===== config.mk =====
export PLATFORM = asap7
export DESIGN_NAME = reg_file
export DESIGN_NICKNAME = d
export VERILOG_FILES = /design/src/rtl/reg_file_pkg.sv /design/src/rtl/reg_file_read_port.sv /design/src/rtl/reg_file.sv
export SDC_FILE = /design/constraint.sdc
export NUM_CORES = 2
export LEC_CHECK = 0
export ABC_AREA = 1
export BUFFER_PORTS_ARGS = -buffer_cell BUFx4_ASAP7_75t_R
export CELL_PAD_IN_SITES_DETAIL_PLACEMENT = 0
export CELL_PAD_IN_SITES_GLOBAL_PLACEMENT = 1
export CORE_MARGIN = 1
export CORE_UTILIZATION = 55
export CORNER = TC
export DETAILED_ROUTE_END_ITERATION = 8
export GPL_TIMING_DRIVEN = 0
export PLACE_DENSITY_LB_ADDON = 0.08
export SYNTH_ARGS = -nofsm -noshare
export SYNTH_HDL_FRONTEND = slang
export SYNTH_SLANG_ARGS = --single-unit

===== constraint.sdc =====
# times in ps, capacitances in fF
create_clock -name clk_in -period 560 [get_ports clk_in]
set_input_delay 28 -clock clk_in [delete_from_list [all_inputs] [get_ports clk_in]]
set_output_delay 28 -clock clk_in [all_outputs]
set_load 1 [all_outputs]

===== src/rtl/reg_file_pkg.sv =====
// Shared widths, types and helpers for the architectural register file
// and its rename-tag table.
package reg_file_pkg;

  localparam int ROB_WIDTH = 5;
  localparam int NUM_REGS  = 32;
  localparam int XLEN      = 32;
  localparam int REG_IDX_W = $clog2(NUM_REGS);
  localparam int CNT_W     = 32;

  typedef logic [ROB_WIDTH-1:0] rob_id_t;
  typedef logic [REG_IDX_W-1:0] reg_id_t;
  typedef logic [XLEN-1:0]      xlen_t;

  // ROB id 0 means "no producer": the register value is ready.
  localparam rob_id_t ROB_ID_NONE = '0;

  function automatic logic is_zero_reg(input reg_id_t id);
    return (id == reg_id_t'(0));
  endfunction

endpackage


===== src/rtl/reg_file_read_port.sv =====
// One combinational source-operand port: index -> {value, producer tag}.
// A commit presented this cycle is forwarded so the reader never sees a stale value or tag.
module reg_file_read_port
  import reg_file_pkg::*;
(
  input  reg_id_t                          rs_id,
  input  logic [NUM_REGS-1:0][XLEN-1:0]    regs,
  input  logic [NUM_REGS-1:0][ROB_WIDTH-1:0] tags,
  input  logic                             commit_enabled,
  input  reg_id_t                          commit_reg_id,
  input  xlen_t                            commit_data,
  input  rob_id_t                          commit_rob_id,
  output xlen_t                            rs_value,
  output rob_id_t                          rs_tag
);

  always_comb begin
    rs_value = '0;
    rs_tag   = ROB_ID_NONE;
    if (!is_zero_reg(rs_id)) begin
      if (commit_enabled && (commit_reg_id == rs_id)) begin
        rs_value = commit_data;
      end else begin
        rs_value = regs[rs_id];
      end
      // Matching on the ROB id alone is enough: ids are unique while in flight.
      if (commit_enabled && (tags[rs_id] == commit_rob_id)) begin
        rs_tag = ROB_ID_NONE;
      end else begin
        rs_tag = tags[rs_id];
      end
    end
  end

endmodule


===== src/rtl/reg_file.sv =====
// Architectural register file plus rename-tag table: takes ROB commits and flushes,
// records dispatch renames, and serves two combinational source-read ports.
module reg_file
  import reg_file_pkg::*;
(
  input  logic                 clk_in,
  input  logic                 rst_in,
  input  logic                 flush_in,
  input  logic                 commit_enabled,
  input  logic [REG_IDX_W-1:0] commit_reg_id,
  input  logic [XLEN-1:0]      commit_data,
  input  logic [ROB_WIDTH-1:0] commit_rob_id,
  input  logic                 rename_enabled,
  input  logic [REG_IDX_W-1:0] rename_reg_id,
  input  logic [ROB_WIDTH-1:0] rename_rob_id,
  input  logic [REG_IDX_W-1:0] rs1_id,
  input  logic [REG_IDX_W-1:0] rs2_id,
  output logic [XLEN-1:0]      rs1_value,
  output logic [XLEN-1:0]      rs2_value,
  output logic [ROB_WIDTH-1:0] rs1_tag,
  output logic [ROB_WIDTH-1:0] rs2_tag,
  output logic [CNT_W-1:0]     commit_count
);

  logic [NUM_REGS-1:0][XLEN-1:0]      regs;
  logic [NUM_REGS-1:0][ROB_WIDTH-1:0] tags;

  // Later non-blocking writes take priority: flush beats rename beats the commit tag clear.
  always_ff @(posedge clk_in or negedge rst_in) begin
    if (!rst_in) begin
      regs         <= '0;
      tags         <= '0;
      commit_count <= '0;
    end else begin
      if (commit_enabled) begin
        commit_count <= commit_count + CNT_W'(1);
        if (!is_zero_reg(commit_reg_id)) begin
          regs[commit_reg_id] <= commit_data;
          if (tags[commit_reg_id] == commit_rob_id) begin
            tags[commit_reg_id] <= ROB_ID_NONE;
          end
        end
      end
      if (flush_in) begin
        tags <= '0;
      end else if (rename_enabled && !is_zero_reg(rename_reg_id)) begin
        tags[rename_reg_id] <= rename_rob_id;
      end
    end
  end

  reg_file_read_port u_rs1_port (
    .rs_id          (rs1_id),
    .regs           (regs),
    .tags           (tags),
    .commit_enabled (commit_enabled),
    .commit_reg_id  (commit_reg_id),
    .commit_data    (commit_data),
    .commit_rob_id  (commit_rob_id),
    .rs_value       (rs1_value),
    .rs_tag         (rs1_tag)
  );

  reg_file_read_port u_rs2_port (
    .rs_id          (rs2_id),
    .regs           (regs),
    .tags           (tags),
    .commit_enabled (commit_enabled),
    .commit_reg_id  (commit_reg_id),
    .commit_data    (commit_data),
    .commit_rob_id  (commit_rob_id),
    .rs_value       (rs2_value),
    .rs_tag         (rs2_tag)
  );

endmodule


## Word level (Yosys, flattened, before mapping)

Index checks and enable logic that the tools add are counted.

| cells by class | value |
|---|---|
| reductions and logical operators | 13 |
| muxes and demuxes | 31 |
| equal/unequal tests | 5 |
| bitwise operators | 3 |
| magnitude comparators | 6 |
| $add $sub $neg | 1 |

Operators by type and width:

| kind | number |
|---|---|
| $bwmux 1024 | 1 |
| $mux 160 | 5 |
| $bmux 32 s5 | 2 |
| $mux 32 | 7 |
| $and 160x160->160 | 1 |
| $bwmux 160 | 1 |
| $demux 32 s5 | 1 |
| $not 160->160 | 1 |
| $bmux 5 s5 | 3 |
| $demux 5 s5 | 2 |
| $mux 5 | 9 |
| $add 32x1->32 const B | 1 |
| $eq 5x5->1 | 5 |
| $lt 5x6->1 const B | 4 |
| $logic_not 5->1 | 4 |
| $ge 5x1->1 const B | 2 |
| $logic_and 1x1->1 | 7 |
| $reduce_and 2->1 | 1 |
| $logic_not 1->1 | 1 |
| $not 1->1 | 1 |

| storage, ports and cells | value |
|---|---|
| flip-flop bits (word level) | 1216 |
| word-level logic and storage cells | 124 |
| input port bits | 67 |
| output and inout bits | 106 |

## Depth between registers and ports, before layout

| logic depth | value |
|---|---|
| word-level depth | 12 |
| mapped depth | 17 |
| gate-level depth less buffers | 13 |

## Modules after synthesis

A second synthesis with hierarchy kept.

| second synthesis, totals | value |
|---|---|
| cells, all modules | 10711 |
| area total of the unflattened synthesis | 1298.276 um^2 |

Modules (own cells, without submodules):

| module | cells each | seq. area each (um^2) | area each (um^2) | times used |
|---|---|---|---|---|
| reg_file | 6083 | 448.831 | 837.111 | 1 |
| reg_file_read_port | 2314 | 0.000 | 230.583 | 2 |

## Least setup slack after synthesis

Ideal clock, no wire load.

| timing | value |
|---|---|
| kind | reg-to-reg |
| from | register tags[65] in the netlist's numbering |
| to | register tags[105] in the netlist's numbering |
| buffers on the path | 2 |
| arrival time | 321.0 ps |
| clock period less this slack | 349.5 ps |
| slack | 210.5 ps |
| setup time | 28.5 ps |
| required time | 531.5 ps |
| stages on the path, launching flop included | 16 |
| path through | DFFASRHQNx1 -> INVx1 -> NAND2x1 -> AOI21x1 -> OAI21x1 -> NAND2x1 -> INVx1 -> NAND2x1 -> OAI21x1 -> NAND2x1 -> NOR2x2 -> NAND3x2 -> BUFx12f -> BUFx12f -> OAI21x1 -> AOI21x1 |

| on the way | value |
|---|---|
| word-level cells in the longest chain between the ends | 9 |

RTL lines:

| element | line | source |
|---|---|---|
| start: declaration | reg_file.sv:26 | `logic [NUM_REGS-1:0][ROB_WIDTH-1:0] tags;` |
| start signal: indexed assignment | reg_file.sv:47 | `tags[rename_reg_id] <= rename_rob_id;` |
| $bmux 5 s5 * | reg_file.sv:39 | `if (tags[commit_reg_id] == commit_rob_id) begin` |
| $mux 5 (implied by the code) * | reg_file.sv:39 |  |
| $eq 5x5->1 * | reg_file.sv:39 |  |
| $mux 160 * | reg_file.sv:39 |  |
| $mux 160 * | reg_file.sv:37 | `if (!is_zero_reg(commit_reg_id)) begin` |
| $mux 160 * | reg_file.sv:35 | `if (commit_enabled) begin` |
| $bwmux 160 | reg_file.sv:47 |  |
| $mux 160 * | reg_file.sv:46 | `end else if (rename_enabled && !is_zero_reg(rename_reg_id)) begin` |
| $mux 160 * | reg_file.sv:44 | `if (flush_in) begin` |

Every way passes the cells marked *; elsewhere a longest branch is shown, timed or not. The select of a mux whose other input is x is not followed.
A chain may end at the register's enable or synchronous reset.

## Worst setup path after layout

| timing | value |
|---|---|
| from | input port rs1_id[0] |
| to | output port rs1_value[3] |

| on the way | value |
|---|---|
| word-level cells in the longest chain between the ends | 4 |
| elaborated cells on any way between the ends | 7 |
| classes of those cells | 1 x eq/ne; 4 x mux; 2 x reduce/logical |

RTL lines:

| element | line | source |
|---|---|---|
| start: declaration | reg_file.sv:16 | `input logic [REG_IDX_W-1:0] rs1_id,` |
| $bmux 32 s5 / $eq 5x5->1 (equally long branches) | reg_file_read_port.sv:24, reg_file_read_port.sv:21 |  |
| $mux 32 (implied by the code) / $logic_and 1x1->1 (equally long branches) | reg_file_read_port.sv:24, reg_file_read_port.sv:21 |  |
| $mux 32 | reg_file_read_port.sv:21 | `if (commit_enabled && (commit_reg_id == rs_id)) begin` |
| $mux 32 * | reg_file_read_port.sv:20 | `if (!is_zero_reg(rs_id)) begin` |
| end: declaration | reg_file.sv:18 | `output logic [XLEN-1:0] rs1_value,` |

Marked as above.

==> results.py <==
metrics = {
    "route": {
        "drc_errors": 0,
        "vias": 115300,
        "routedLengthm2_um": 13380,
        "wl_m4_um": 14090,
        "first_pass_iters": 7,
        "m3_length_um": 25560,
        "drtIter0Drc": 4451,
        "finalWirelength_um": 61990,
        "ant_nets": 0,
        "vias_per_cell": 10.40,
        "wl_per_cell_um": 5.594,
    },
    "finish": {
        "final_cell_mix": "1679 x AO21x1, 1184 x DFFASRHQNx1, 1184 x TIEHIx1, 989 x INVx1, 930 x BUFx2",
        "ff_latch_area_sq_um": 448.8,
        "fillCellCount": 11820,
        "drive_above_1_share_pct": 20.69,
        "antenna_cells": 0,
        "final_util_pct": 61.60,
        "nets": 10670,
        "final_common_cell": "AO21x1",
        "multi_input_area_sq_um": 609.2,
        "area.growth.synth_to_final_pct": 11.24,
    },
    "synthesis": {
        "ys.flop_type": "DFFASRHQNx1",
        "synth_async_sr_flop_share_pct": 100.0,
        "synth.area.top_cells": "DFFASRHQNx1 38%, AO21x1 13%, NOR2x1 6.6%",
        "synth-seq-cells": 1184,
        "avgSynthCellArea_sq_um": 0.1292,
        "synth_top_cell_area_share_pct": 38.29,
        "postSynthCellCount": 9072,
        "seq_area_frac_synth_pct": 38.29,
        "netlist_area_sq_um": 1172,
        "ys_warn_count": 1,
        "synth_top_area_cell": "DFFASRHQNx1",
        "yosys.cell_types.count": 43,
    },
    "power_and_ir_drop": {
        "p_int_mw": 4.902,
        "seqPwrFrac_pct": 37.0,
        "swShare_pct": 35.79,
        "pwr-share-clk_pct": 32.5,
        "irDropWorstVdd_v": 0.004294,
        "p_sw_mw": 2.733,
        "leakagePower_nw": 932.3,
        "powerDensity_nw_per_um2": 5856,
        "p_comb_share_pct": 30.6,
    },
    "sta": {
        "finClkSkew_ps": 15.55,
        "rsz0062_at_grt": "no",
        "worst_pin_slew_ps": 365.4,
        "period_minus_slack_ps": 584.2,
        "fmax_ghz": 1.712,
        "setup_viol": 7,
        "finalHoldViolCount": 0,
        "period_share_pct": 104.3,
        "setup_ws_ps": -24.24,
        "slew_viol_final": 37,
        "max_slew_margin_pct": -14.18,
    },
    "critical_path": {
        "reg2reg_slack_ps": 141,
        "end_kind": "primary output",
        "critical_path_class": "input pin to primary output",
        "reg2reg_from": "tags[74]",
        "regToRegEndpoint": "tags[26]",
        "critPathMaxStageDelay_ps": 80,
        "path_delay_family": "buffers and inverters",
        "path_buf_inv": 7,
        "cp_slowest_cell": "BUFx2",
        "startpoint_type": "input pin",
        "crit_chain": "BUFx4 > INVx1 > BUFx2 > BUFx3 > BUFx2 > BUFx2 > AO21x1 > AOI221x1 > OR4x1 > NAND2x1 > AOI21x1 > BUFx4",
        "worstRegToRegCells": 14,
        "cp_data_required_time_ps": 532,
        "path_common_cell": "BUFx2",
        "crit_arrival_ps": 556,
        "cp_max_fo": 10,
    },
    "place": {
        "place_hpwl_um": 45040,
        "io_buffers": 157,
        "dp_slack_ps": -24.53,
        "gp_congestion": 0.7899,
    },
    "floorplan": {
        "pin_count": 173,
        "die_y_um": 48.16,
        "num_rows": 170,
        "initial_core_util_pct": 55.37,
        "dieArea_sq_um": 2320,
        "core_area_sq_um": 2117,
        "die_w_um": 48.16,
    },
    "cts": {
        "cts_buffers": 71,
        "clock_sinks": 1184,
        "htree_levels": 3,
        "clk_latency_ps": 111,
        "clock-root-buffer": "BUFx16f",
        "clockBufferDepth": 3,
        "cts_tree": "done",
        "path_clk_slew_ps": 19,
    },
    "global_route": {
        "grt_pass1_vias": 90070,
        "grt_overflow": 0,
        "grt_start_max_net_pins": 126,
        "grt_pass1_wl_um": 77600,
        "grt_usage_pct": 30.63,
    },
    "worst_hold_path": {
        "holdCritStartpoint": "commit_data[26]",
        "hp-class": "input pin to register",
        "whs_endpoint": "regs[890]",
        "min_path_cells": 4,
    },
    "outcome": {
        "violations": "max-slew violations, negative setup slack",
        "status": "complete, but fails checks",
    },
    "run": {
        "maxCapViolations": 0,
    },
}
-- state kept, by name, summed over array words and instances, names as in the netlist --
name,count
commit_count,32
regs,992
tags,160
-- repair_timing --
action	in CTS	in global routing
hold buffers	105	0
setup endpoints to repair	8	3
endpoints found under the hold margin	719	0
pin swaps	0	0
setup buffers	0	0
-- cells by family (layout without fill, tap and decap cells) --
family / Yosys count / in the layout / synth area share [%]
DFF: 1184 / 1184 / 38.29
AOI/OAI and AO/OA: 3872 / 3872 / 35.57
other: 1 / 1184 / 0.003732
and+or+nand+nor: 2088 / 2088 / 15.89
xor gates and xnor gates: 38 / 38 / 0.5200
buffers and inverters: 1889 / 2289 / 9.729
-- worst max-delay path by stage --
stage                   start             to  cells past startpoint
finish              rs1_id[0]   rs1_value[3]                     12
global route        rs1_id[0]   rs1_value[3]                     12
CTS                 rs1_id[0]  rs1_value[17]                     12
detailed placement  rs1_id[0]  rs1_value[17]                     12
global placement       rst_in      regs[626]                      1
floorplan            tags[65]      tags[105]                     15
-- synthesized netlist by cell type (110+ instances only) --
cell type	instances
INVx1	989
AO221x1	299
NOR2x1	886
AND3x1	352
DFFASRHQNx1	1184
AO21x1	1679
AOI221x1	110
AOI21x1	490
BUFx2	827
OAI21x1	319
OA21x2	687
NAND2x1	648
-- power by group through the flow --
stage	Sequential (mW)	Combinational, mW	Clock (mW)
6_report	2.82	2.34	2.48
5_1_grt	2.83	2.33	2.50
4_1_cts	2.81	2.22	2.42
3_5_place_dp	2.85	2.20	0
3_3_place_gp	2.90	2.17	0
2_1_floorplan	2.80	1.63	0
-- area by class of cell --
type / instances / share of cell area [%]
Clock inverter: 27 / 0.2125
Multi-Input combinational cell: 5998 / 46.72
Timing Repair Buffer: 274 / 2.236
Clock buffer: 102 / 2.745
Tie cell: 1184 / 3.972
Sequential cell: 1184 / 34.42
Tap cell: 426 / 0.9527
Buffer: 886 / 5.363
Inverter: 1000 / 3.371
-- routing by layer --
layer	vias to the layer above	global-route usage, %	share of wire (%)
M7	-	0.2324	0.11
M6	30	0.3731	1.2
M5	650	23.19	13
M4	4337	23.05	23
M3	17440	54.31	41
M2	60090	53.32	22
M1	32710	-	-
-- worst reg2reg max path, delay by kind of cell (launching register included) --
kind,cells,stage delay (ps)
AO/OA/AOI/OAI,5,80
flip-flops,1,87
buffers and inverters,3,81
AND/OR/NAND/NOR,6,147
-- per-stage QoR --
stage	std cells	power, mW	setup TNS, ps	hold WS (ps)	instance area (sq um)
after floorplan	10260	4.434	0	6.837	1224
after global placement	10840	5.061	-783158	55.58	1252
after detailed placement	10850	5.053	-72.49	39.38	1257
after CTS	11080	7.457	0	0.6487	1303
after global routing	11080	7.661	0	9.316	1304
final	11080	7.635	-74.70	9.456	1304
Power figures use the tool's default switching activity.
